`config.mk`:
```
export PLATFORM = ihp-sg13g2
export DESIGN_NAME = switch_ingress_tx
export DESIGN_NICKNAME = d
export VERILOG_FILES = /design/src/rtl/switch_pkg.sv /design/src/rtl/switch_ingress_tx.sv
export SDC_FILE = /design/constraint.sdc
export NUM_CORES = 1
export LEC_CHECK = 0
export ABC_AREA = 1
export CORE_MARGIN = 17
export CORE_UTILIZATION = 54
export CTS_BUF_LIST = sg13g2_buf_4
export DETAILED_ROUTE_END_ITERATION = 10
export DONT_BUFFER_PORTS = 1
export GPL_TIMING_DRIVEN = 0
export PLACE_DENSITY = 0.75
export SYNTH_ARGS = -nofsm -noshare
export SYNTH_HDL_FRONTEND = slang
export SYNTH_SLANG_ARGS = --single-unit
export TNS_END_PERCENT = 10
```
`constraint.sdc`:
```
create_clock -name clk -period 3.1 [get_ports clk]
set_clock_uncertainty 0.2 [all_clocks]
set_input_delay 0.62 -clock clk [delete_from_list [all_inputs] [get_ports clk]]
set_output_delay 0.62 -clock clk [all_outputs]
set_load 0.05 [all_outputs]
```
`src/rtl/switch_pkg.sv`:
```
// switch_pkg: shared word layout, transmitter state encoding and word packing for the switch fabric.
package switch_pkg;

    localparam int WORD_WIDTH  = 64;
    localparam int SRC_LSB     = 56;
    localparam int DEST_LSB    = 48;
    localparam int SEQ_LSB     = 32;
    localparam int PAYLOAD_LSB = 0;

    typedef enum logic [1:0] {IDLE, SEND, GAP} tx_state_t;

    function automatic logic [WORD_WIDTH-1:0] pack_word(
        input logic [7:0]  src,
        input logic [7:0]  dest,
        input logic [15:0] seq,
        input logic [31:0] payload
    );
        logic [WORD_WIDTH-1:0] w;
        w = '0;
        w[SRC_LSB +: 8]      = src;
        w[DEST_LSB +: 8]     = dest;
        w[SEQ_LSB +: 16]     = seq;
        w[PAYLOAD_LSB +: 32] = payload;
        return w;
    endfunction

endpackage

```
`src/rtl/switch_ingress_tx.sv`:
```
// switch_ingress_tx: per-port burst transmitter feeding one switch ingress with tagged, sequenced words.
module switch_ingress_tx
    import switch_pkg::*;
#(
    parameter int         DATA_WIDTH = 64,
    parameter int         OUTPUT_QTY = 8,
    parameter logic [7:0] SRC_ID     = 8'd0,
    parameter int         SEQ_WIDTH  = 16,
    localparam int        DEST_WIDTH = $clog2(OUTPUT_QTY)
) (
    input  logic                  clk,
    input  logic                  reset,
    input  logic                  cmd_valid,
    output logic                  cmd_ready,
    input  logic [DEST_WIDTH-1:0] cmd_dest,
    input  logic [7:0]            cmd_len,
    input  logic [3:0]            cmd_gap,
    input  logic [31:0]           cmd_seed,
    input  logic                  pause,
    output logic                  tx_valid,
    output logic [DATA_WIDTH-1:0] tx_data,
    output logic [DEST_WIDTH-1:0] tx_dest,
    output logic                  busy,
    output logic                  done,
    output logic [31:0]           words_sent
);

    tx_state_t             state_q;
    logic [DEST_WIDTH-1:0] dest_q;
    logic [7:0]            len_q, idx_q;
    logic [3:0]            gap_q, gap_cnt_q;
    logic [31:0]           seed_q, words_q;
    logic [SEQ_WIDTH-1:0]  seq_q [OUTPUT_QTY];
    logic                  done_q, sending, emit, last;

    assign sending    = state_q == SEND;
    assign emit       = sending && !pause;
    assign last       = idx_q == len_q - 8'd1;
    assign cmd_ready  = state_q == IDLE;
    assign busy       = state_q != IDLE;
    assign done       = done_q;
    assign words_sent = words_q;
    assign tx_valid   = emit;
    // Data/dest depend only on registered state, so pause never ripples into the datapath.
    assign tx_dest    = sending ? dest_q : '0;
    assign tx_data    = sending ? DATA_WIDTH'(pack_word(SRC_ID, 8'(dest_q), 16'(seq_q[dest_q]),
                                                        seed_q + 32'(idx_q))) : '0;

    always_ff @(posedge clk) begin
        if (reset) begin
            state_q   <= IDLE;
            done_q    <= 1'b0;
            words_q   <= '0;
            dest_q    <= '0;
            len_q     <= '0;
            idx_q     <= '0;
            gap_q     <= '0;
            gap_cnt_q <= '0;
            seed_q    <= '0;
            for (int i = 0; i < OUTPUT_QTY; i++) seq_q[i] <= '0;
        end else begin
            done_q <= 1'b0;
            case (state_q)
                IDLE: if (cmd_valid) begin
                    if (cmd_len == 8'd0) done_q <= 1'b1;
                    else begin
                        dest_q  <= cmd_dest;
                        len_q   <= cmd_len;
                        gap_q   <= cmd_gap;
                        seed_q  <= cmd_seed;
                        idx_q   <= 8'd0;
                        state_q <= SEND;
                    end
                end
                SEND: if (!pause) begin
                    seq_q[dest_q] <= seq_q[dest_q] + SEQ_WIDTH'(1);
                    words_q       <= words_q + 32'd1;
                    idx_q         <= idx_q + 8'd1;
                    if (last) begin
                        state_q <= IDLE;
                        done_q  <= 1'b1;
                    end else if (gap_q != 4'd0) begin
                        state_q   <= GAP;
                        gap_cnt_q <= gap_q;
                    end
                end
                GAP: begin
                    gap_cnt_q <= gap_cnt_q - 4'd1;
                    if (gap_cnt_q == 4'd1) state_q <= SEND;
                end
                default: state_q <= IDLE;
            endcase
        end
    end

endmodule

```
==> results of run 1 <==
==> cells in the mapped netlist, types with 2 or more instances <==
master	number	area [um^2]
inv_2	2	14.5
buf_1	77	559
mux2_1	3	54.4
nor2b_1	22	200
nand2b_1	28	254
xor2_1	3	43.5
inv_1	174	947
nor3_2	9	147
and3_1	2	25.4
nor3_1	79	717
buf_2	7	63.5
dfrbpq_1	225	11000
nand3_1	36	327
and2_1	5	45.4
nor2_1	156	1130
a21oi_1	98	889
nor4_1	5	54.4
o21ai_1	266	2410
nand4_1	9	98.0
nand2_1	197	1430
xnor2_1	24	348
==> metal layers <==
layer   global-route usage (%)  vias up  wire length (um)
Metal5                       0        -                37
Metal4                  0.0732        6              2000
Metal3                    18.2      318             20900
Metal2                    28.5     4862             24200
Metal1                       -     5436                 -
==> kinds of logic after synthesis <==
kind of cell | count (synthesis) | synth area share, %
simple gates | 552 | 21.4
flops | 225 | 52.8
buf+inv | 261 | 7.66
mux | 3 | 0.261
compound gates | 365 | 15.9
other cells | 2 | 0.0695
xor+xnor | 27 | 1.88
==> how the worst min path moves through the flow <==
stage / startpoint / to / slack (ns) / depth (start not counted)
after floorplan: seq_q[2][10] / seq_q[2][10] / 0.07 / 2
after global routing: cmd_len[2] / len_q[2] / 0.1 / 2
after global placement: seq_q[2][4] / seq_q[2][4] / 0.08 / 2
final: seq_q[6][3] / seq_q[6][3] / 0.09 / 2
after CTS: seq_q[6][9] / seq_q[6][9] / 0.09 / 2
after detailed placement: seq_q[6][9] / seq_q[6][9] / 0.08 / 2
==> cell usage in the layout, fill, tap and decap left out, types with 28 or more instances in the layout <==
cell type and instances:
tiehi 225, buf_4 53, nor3_1 59, nand2_1 186, o21ai_1 266, nor3_2 29, nor2_2 31, buf_1 160
a21oi_1 92, inv_1 178, nand2b_1 28, nor2_1 125, dfrbpq_1 222, nand3_1 36
==> through the flow <==
step / util, % / hold slack [ns] / total power, uW / instances / setup slack (ns)
floorplan: - / 0.0657 / 5740 / 1671 / -0.327
global placement: 59.9 / 0.0750 / 6120 / 1671 / -0.943
global route: 67.8 / 0.0956 / 8330 / 1860 / -1.08
CTS: 67.3 / 0.0926 / 7930 / 1852 / -0.813
finish: 67.8 / 0.0928 / 8010 / 1860 / -0.809
detailed placement: 61.1 / 0.0792 / 6260 / 1736 / -1.49
==> layout make-up <==
cell class | count | share of cell area [%]
sequential | 225 | 43.1
multi-input combinational | 947 | 33.6
tie | 238 | 6.75
timing repair buffer | 124 | 5.53
buffer | 85 | 3.98
inverter | 176 | 3.84
clock buffer | 49 | 2.78
clock inverter | 16 | 0.411
==> worst register-to-register path: stages (launching register included) <==
cell      delay (ns)
dfrbpq_2        0.21
inv_2           0.04
nor3_2          0.44
nand4_1         0.30
nor3_2          0.17
nand4_1         0.22
nor3_2          0.17
nand4_1         0.23
nor3_2          0.18
nand4_1         0.21
nor3_2          0.18
nand4_1         0.22
nor3_2          0.17
nand3_1         0.20
nor3_2          0.18
nand2_2         0.09
nand2b_2        0.04
nor2b_2         0.09
==> flip-flops by register name, summed over array words and instances, names as in the netlist, named ones only <==
| signal | cells |
|---|---|
| dest_q | 3 |
| done | 1 |
| len_q | 8 |
| words_sent | 32 |
| state_q | 2 |
| seq_q | 128 |
| seed_q | 32 |
| gap_cnt_q | 4 |
| idx_q | 8 |
| gap_q | 4 |
==> power breakdown <==
group          internal (uW)  switching, uW
logic                    790           1530
registers               4260            114
clock network            604            712
==> what timing repair did <==
action | 4_1_cts | 5_1_grt
gates resized for setup | 155 | 30
setup buffers | 51 | 23
endpoints found under the setup margin | 105 | 91
pin swaps | 22 | 24
cloned | 0 | 0
==> impl_results.md, run 1 <==
- Setup TNS: -13.68 ns
- Seq/Total Area, Yosys: 52.8%
- Root Driver: buf_4
- Multi-input logic area: about 0.0086 mm^2
- Final Worst Setup Slack: -0.809 ns
- Final net count: between 1500 and 2000
- Final ANT Viol Nets: 0
- Gpl congestion: 0.550
- Flop2flop setup slack: -0.54 ns
- GR Overflow Total: 0
- Final hold vios: 0
- Final setup fails: 51
- H-Tree Depth: 3
- Register bit total from synthesis: 225
- Worst-Margin Slew: 0.728 ns
- Max-slew violations: 0
- Failing checks: negative setup slack
- First-pass GRT wire length: 71700 um
- CTS tree: built
- Detailed Place HPWL: about 34000 um
- CP bufs+invs: 3
- Pwr dens: 313 mW/mm^2
- Vias/cell: ~5.7
- Largest net degree at the start of global routing: 9
- Syn avg cell area: 14.5 um^2
- Drt wl/cell: 25.3 um
- Main synth FF type: dfrbpq_1
- Critical-path maximum fanout: 4
- Die height: 231 um
- RSZ-0062 raised after global routing: true
- Critical Path Most Common Cell: nand2_2
- Post-route DRC violation count: 0
- Final worst path period need: slightly below 4 ns
- Core area: 0.0378 mm^2
- Req. time, crit path: about 2.3 ns
- Initial DRT Pass Iterations: 5
- Mapped cell area: 0.0209 mm^2
- Die Width: 231 um
- Status: complete, but fails checks
- Setup crit start: idx_q[1]
- Clk buf depth: 3
- Critical Path AT: roughly 3.1 ns
- Via count: 10622
- Ports: 154
- Yosys warning count: 1
- Max Cap Viol: 0
- Overall routing resource usage: 11.4%
- Fin area: 0.0256 mm^2
- Fillers: 1866
- Max Fclk: 256 MHz
- Die area: between 0.05 and 0.06 mm^2
- Register Area: 0.0110 mm^2
- Startpoint Class: flip-flop
- Input/output buffers: 0
- # rows: 51
- Synthesized instance count: 1435
- Setup crit end: tx_data[31]
- Number of clock sinks: 225
- CP Depth: 25
- Reg2reg end: words_sent[31]
- Dpl cell area: between 0.02 and 0.025 mm^2
- CP max stage delay: 0.23 ns
- Crit Reg-Reg Startpoint: state_q[0]
- CTS Hold Bufs: 0
- CTS buffer count: 48
- P&R area growth vs syn: 22.6%
- DR iter-0 viols: 627
- Taps Inserted: 0
- Slew headroom: a little under three quarters
- Initial antenna violation count: 0
- Share of cells above drive strength 1: 10.9%
- Reg2Reg Depth: 17
- Crit. End Element: output pin
- Cell family with most CP delay: simple AND/OR/NAND/NOR gates
- Initial Util: 55.3%
- CP max-delay cell: nor2_2
- Tcrit/Tclk final: 126%
- Skew-Pair Late Insertion Delay: 0.38 ns
- Clock-pin slew on the worst setup and hold paths: 0.05 ns
- ANT cells: 0
- Vias in the first global route: 10366
- VDD IR max: 0.00478 V
- Hold Path Class: flip-flop to flip-flop
- LEAKAGE: between 0.8 and 0.9 uW
- Pins over their fanout limit: 0
- WL final: 47100 um
- CP Class: flip-flop to output pin
- Synth unique cells: 29
No activity file was read; power rests on OpenSTA's default activity.
==> run 2: changes to the inputs <==
--- a/config.mk
+++ b/config.mk
@@ -7,12 +7,11 @@
 export LEC_CHECK = 0
 export ABC_AREA = 1
 export CORE_MARGIN = 17
-export CORE_UTILIZATION = 54
+export CORE_UTILIZATION = 33
 export CTS_BUF_LIST = sg13g2_buf_4
 export DETAILED_ROUTE_END_ITERATION = 10
 export DONT_BUFFER_PORTS = 1
 export GPL_TIMING_DRIVEN = 0
-export PLACE_DENSITY = 0.75
 export SYNTH_ARGS = -nofsm -noshare
 export SYNTH_HDL_FRONTEND = slang
 export SYNTH_SLANG_ARGS = --single-unit
==> impl_results.md, run 2 (synthesized netlist as in run 1, its figures left out) <==
- Slew headroom: between 60% and 70%
- CTS buffer count: 50
- Final net count: 1938
- Max Cap Viol: 0
- Global Route Metal2 Usage: 20.0%
- GR Util Metal3: 13.8%
- Post-route DRC violation count: 0
- Die area: 0.0815 mm^2
- Share of cells above drive strength 1: 12.7%
- Initial Util: about a third
- Critical Path AT: 3.06 ns
- Most common cell after layout, fill and taps aside: o21ai_1
- Tcrit/Tclk final: 125%
- Number of clock sinks: 225
- Max-slew violations: 0
- GRT busiest layer: Metal2
- GR Layer Usage Metal4: 0.463%
- Pwr dens: between 300 and 400 mW/mm^2
- CP Class: flip-flop to output pin
- DR iter-0 viols: about 610
- Pins over their fanout limit: 0
- Failing checks: negative setup slack
- Hold EP: seq_q[6][4]
- Detailed Place HPWL: around 38000 um
- Overall routing resource usage: around 8.4%
- # rows: 66
- Max reg flops: approximately 130
- Ports: 154
- Clk buf depth: 3
- Worst-Margin Slew: 0.791 ns
- Critical-path maximum fanout: 4
- P&R area growth vs syn: 25.9%
- Vias in the first global route: about 11000
- Layout Utilization: about two fifths
- ANT cells: 0
- Final ANT Viol Nets: 0
- Hold Path Class: flip-flop to flip-flop
- Final Worst Setup Slack: -0.785 ns
- GR Overflow Total: 0
- Core area: 0.0626 mm^2
- Clock-pin slew on the worst setup and hold paths: 0.04 ns
- CTS Hold Bufs: 0
- Final hold vios: 0
- Req. time, crit path: approximately 2.3 ns
- Final worst path period need: ~3.9 ns
- Initial antenna violation count: 0
- Most frequent cells in the layout: 266 x o21ai_1, 225 x tiehi, 219 x dfrbpq_1
- Startpoint Class: flip-flop
- Status: complete, but fails checks
- Biggest register: seq_q
- Final setup fails: 33
- First-pass GRT wire length: 78700 um
- Vias/cell: 5.63
- VDD IR max: 0.00736 V
- Flop2flop setup slack: -0.60 ns
- Root Driver: buf_4
- RSZ-0062 raised after global routing: true
- Crit Reg-Reg Startpoint: state_q[0]
- Taps Inserted: 0
- WL final: 52100 um
- Die Width: 285 um
- Largest net degree at the start of global routing: 9
- Input/output buffers: 0
- Max Fclk: 257 MHz
- Total Power: 8290 uW
- Fin Hold WS: roughly 0.091 ns
- Initial DRT Pass Iterations: 5
- Gpl congestion: 0.570
- LEAKAGE: 2.38 uW
- Via count: 10813
- Reg2Reg Depth: 17
- Die height: 285 um
- H-Tree Depth: 3
- Worst hold path depth: 2
- Fillers: 3863
- CTS tree: built
- Skew-Pair Late Insertion Delay: 0.39 ns
- Hold Startpoint: seq_q[6][4]
- Setup TNS: -13.84 ns
- Reg2reg end: words_sent[31]
- Drt wl/cell: 27.2 um
- Crit. End Element: output pin
-- run 2: worst max-delay path, stage by stage, from the launching register on --
cell and delay [ns]:
dfrbpq_2 0.21, xor2_1 0.13, nand2_1 0.10, o21ai_1 0.09, nand2_1 0.12, nand3_1 0.06, nand2_1 0.07, inv_2 0.04
nand2_2 0.06, nand2_2 0.04, nand3_1 0.09, nand2_2 0.06, nand4_1 0.15, nor3_2 0.14, nand2_2 0.08, nor2_2 0.11
nand2_2 0.08, nor3_2 0.11, nand4_1 0.13, buf_4 0.13, nor2_2 0.09, inv_2 0.06, buf_2 0.08, nor4_2 0.15
nor2_1 0.08, nor2_2 0.22
-- run 2: area by class of cell --
class | count | area (um^2) | share of cell area (%)
Buffer | 84 | 1020 | 3.87
Clock buffer | 57 | 827 | 3.15
Clock inverter | 28 | 171 | 0.649
Inverter | 176 | 989 | 3.76
Multi-Input combinational cell | 947 | 8640 | 32.9
Sequential cell | 225 | 11000 | 42.0
Tie cell | 238 | 1730 | 6.57
Timing Repair Buffer | 165 | 1870 | 7.13
-- run 2: worst max-delay path by stage --
stage	start	endpoint	slack [ns]	cells past startpoint
2_1_floorplan	pause	words_sent[31]	-0.33	16
5_1_grt	idx_q[1]	tx_data[29]	-1.06	25
6_report	idx_q[1]	tx_data[29]	-0.78	25
3_3_place_gp	idx_q[1]	tx_data[31]	-1.02	24
3_5_place_dp	flip-flop	tx_data[47]	-1.64	24
4_1_cts	idx_q[1]	tx_data[28]	-0.70	24
-- run 2: repair_timing --
| item | in CTS | in global routing |
|---|---|---|
| pin swaps | 37 | 36 |
| setup buffers | 120 | 12 |
| resized for setup | 174 | 47 |
| endpoints found under the setup margin | 118 | 106 |
-- run 2: metal layers --
metal | vias to the layer above | routed length, um
Metal2 | 4939 | 26300
Metal4 | 2 | 2240
Metal1 | 5538 | -
Metal3 | 334 | 23600
Metal5 | - | 3
-- run 2: metrics by stage --
step,cell area [um^2],worst slack (ns),instances
after floorplan,22600,-0.327,1671
after global placement,22600,-1.02,1671
after detailed placement,23100,-1.64,1736
after CTS,26200,-0.705,1938
after global routing,26300,-1.06,1920
final,26300,-0.785,1920
-- run 2: power by group --
group	internal (uW)	total [uW]	switching (uW)
Combinational	859	2440	1590
Clock	707	1460	756
Sequential	4260	4380	122
==> run 3: changes to the inputs <==
--- a/config.mk
+++ b/config.mk
@@ -5,7 +5,6 @@
 export SDC_FILE = /design/constraint.sdc
 export NUM_CORES = 1
 export LEC_CHECK = 0
-export ABC_AREA = 1
 export CORE_MARGIN = 17
 export CORE_UTILIZATION = 33
 export CTS_BUF_LIST = sg13g2_buf_4
==> impl_results.md, run 3 <==
- Final hold vios: 0
- CTS Hold Bufs: 0
- Startpoint Class: flip-flop
- Dominant cells by area after synthesis: dfrbpq_1 48%, o21ai_1 5.8%, mux4_1 5.3%
- Detailed Place HPWL: 45200 um
- Slew headroom: 69.2%
- Max Cap Viol: 0
- Tcrit/Tclk final: 98.8%
- Yosys warning count: 1
- Synthesized instance count: 1382
- Final net count: 1828
- Status: completed
- CP Class: flip-flop to output pin
- Critical-path maximum fanout: 8
- Hold Startpoint: seq_q[1][0]
- Most frequent cells in the layout: 225 x tiehi, 223 x dfrbpq_1, 211 x buf_1
- RSZ-0062 raised after global routing: true
- Multi-input logic area: 0.0108 mm^2
- Reg2reg end: seq_q[1][12]
- Switch Pwr: 1120 uW
- Register Area: 0.0110 mm^2
- Synth unique cells: 35
- Die Width: 299 um
- Vias in the first global route: 11038
- Drt wl/cell: 32.5 um
- Number of clock sinks: 225
- Flop2flop setup slack: 0.28 ns
- First-pass GRT wire length: 85800 um
- Sw frac: 19.0%
- Post-Place Cells: 1707
- Gpl congestion: 0.470
- Input/output buffers: 0
- Req. time, crit path: 2.28 ns
- Main synth FF type: dfrbpq_1
- Ports: 154
- Via count: 11107
- Total Power: 5920 uW
- Post-synth top area share: 47.6%
- # rows: 69
- Skew-Pair Late Insertion Delay: 0.40 ns
- Max Fclk: 327 MHz
- GR Util Metal3: between 10 and 15%
- WL final: slightly below 60000 um
- Taps Inserted: 0
- Initial antenna violation count: 0
- Syn avg cell area: 16.8 um^2
- Seq/Total Area, Yosys: 47.6%
- Worst-Margin Slew: just under 0.8 ns
- P&R area growth vs syn: 16.0%
- Largest net degree at the start of global routing: 9
- Comb pwr share: 9.3%
- ANT cells: 0
- Pwr dens: 220 mW/mm^2
- Worst hold path depth: 2
- GRT busiest layer: Metal2
- H-Tree Depth: 3
- Initial Util: 33.6%
- Initial DRT Pass Iterations: 5
- Most common cell in the netlist: dfrbpq_1
- Die height: 299 um
- DR iter-0 viols: a little under 800
- GR Layer Usage Metal4: 0.233%
- Core area: 0.0690 mm^2
- Synth top cells by count: 225 x dfrbpq_1, 158 x nand2_1, 147 x o21ai_1
- Vias/cell: between 6 and 7
- Overall routing resource usage: under 10%
- Crit. End Element: output pin
- Max reg flops: approximately 130
- Setup TNS: 0 ns
- Final setup fails: 0
- Clk network pwr share: between 20% and 30%
- Fillers: 4391
- Final worst path period need: ~3 ns
- Hold EP: seq_q[1][0]
- Final ANT Viol Nets: 0
- Root Driver: buf_4
- Global Route Metal2 Usage: between 20% and 30%
- Hold Path Class: flip-flop to flip-flop
- Mapped cell area: 0.0232 mm^2
- Most common cell after layout, fill and taps aside: tiehi
- Pins over their fanout limit: 0
- GR Overflow Total: 0
- Reg2Reg Depth: 11
- Critical Path AT: 2.24 ns
- Die area: 0.0893 mm^2
- Area leader, netlist: dfrbpq_1
- CTS tree: built
- Layout Cells excl Fill: 1799
- Max-slew violations: 0
- Layout Utilization: 39.0%
- Biggest register: seq_q
- LEAKAGE: 2.71 uW
- Clk buf depth: 3
- Share of cells above drive strength 1: about 8%
- Register bit total from synthesis: 225
- CTS buffer count: a little under 50
- Cell internal pwr: 4790 uW
- Sequential power share: 67.7%
- Post-route DRC violation count: 0
- VDD IR max: 0.00494 V
- Clock-pin slew on the worst setup and hold paths: roughly 0.05 ns
[run 3: changes by cell type in the layout (fill, tap and decap cells not counted), sizes merged, moves of 40 or more]
cell and delta:
inv -152, nand2 -40, nand3b +91, nor2 -69, nor3 -62, o21ai -119
[run 3: layout make-up]
type	count	share of cell area (%)
timing repair buffer	112	3.63
multi-input combinational	973	40.2
inverter	28	0.567
buffer	150	4.94
clock inverter	24	0.533
clock buffer	49	2.65
sequential	225	41.0
tie	238	6.43
[run 3: cells by family after synthesis]
| family | count (synthesis) | share of synthesized area, % |
|---|---|---|
| muxes | 62 | 7.62 |
| DFF | 225 | 47.6 |
| and+or+nand+nor | 598 | 24.4 |
| xor gates and xnor gates | 67 | 4.20 |
| AOI/OAI and AO/OA | 246 | 9.90 |
| other | 2 | 0.0627 |
| buffers and inverters | 182 | 6.26 |
[run 3: critical path: stages (launching register included)]
cell	delay, ns
dfrbpq_1	0.18
buf_2	0.08
buf_4	0.11
nand4_1	0.12
buf_2	0.11
nor2_2	0.08
and4_1	0.19
buf_8	0.09
and4_2	0.20
buf_8	0.10
nand4_1	0.12
or4_1	0.24
o21ai_1	0.23
[run 3: worst max path at each step]
stage,startpoint,to,slack [ns],depth (start not counted)
2_1_floorplan,idx_q[0],tx_data[21],0.59,11
3_5_place_dp,flip-flop,tx_data[47],-0.31,9
3_3_place_gp,idx_q[0],tx_data[22],0.22,11
4_1_cts,state_q[1],tx_dest[0],-0.04,11
5_1_grt,idx_q[0],tx_data[22],-0.11,12
6_report,seed_q[11],tx_data[31],0.04,12
[run 3: stage by stage]
stage          hold slack, ns  instance area, um^2  setup slack (ns)
2_1_floorplan          0.0742                24900             0.590
3_3_place_gp           0.0863                24900             0.219
3_5_place_dp           0.0870                25500            -0.314
4_1_cts                0.0929                26600           -0.0391
5_1_grt                0.0597                26900            -0.113
6_report                0.101                26900            0.0379
[run 3: power by group through the flow]
stage / sequential [uW] / clock (uW) / combinational [uW]
after floorplan: 4050 / 0 / 377
after global placement: 4060 / 0 / 482
after detailed placement: 4060 / 0 / 525
after CTS: 4010 / 1370 / 532
after global routing: 4010 / 1490 / 595
final: 4010 / 1370 / 548
[run 3: timing repair]
item,CTS,global route
pin swaps,11,27
setup buffers,6,17
setup endpoints to repair,93,39
resized for setup,46,34
gates cloned,0,0
[run 3: metal layers]
layer / vias up / wire length (um)
Metal5: - / 5
Metal4: 4 / 2600
Metal3: 367 / 26500
Metal2: 5172 / 29300
Metal1: 5564 / -
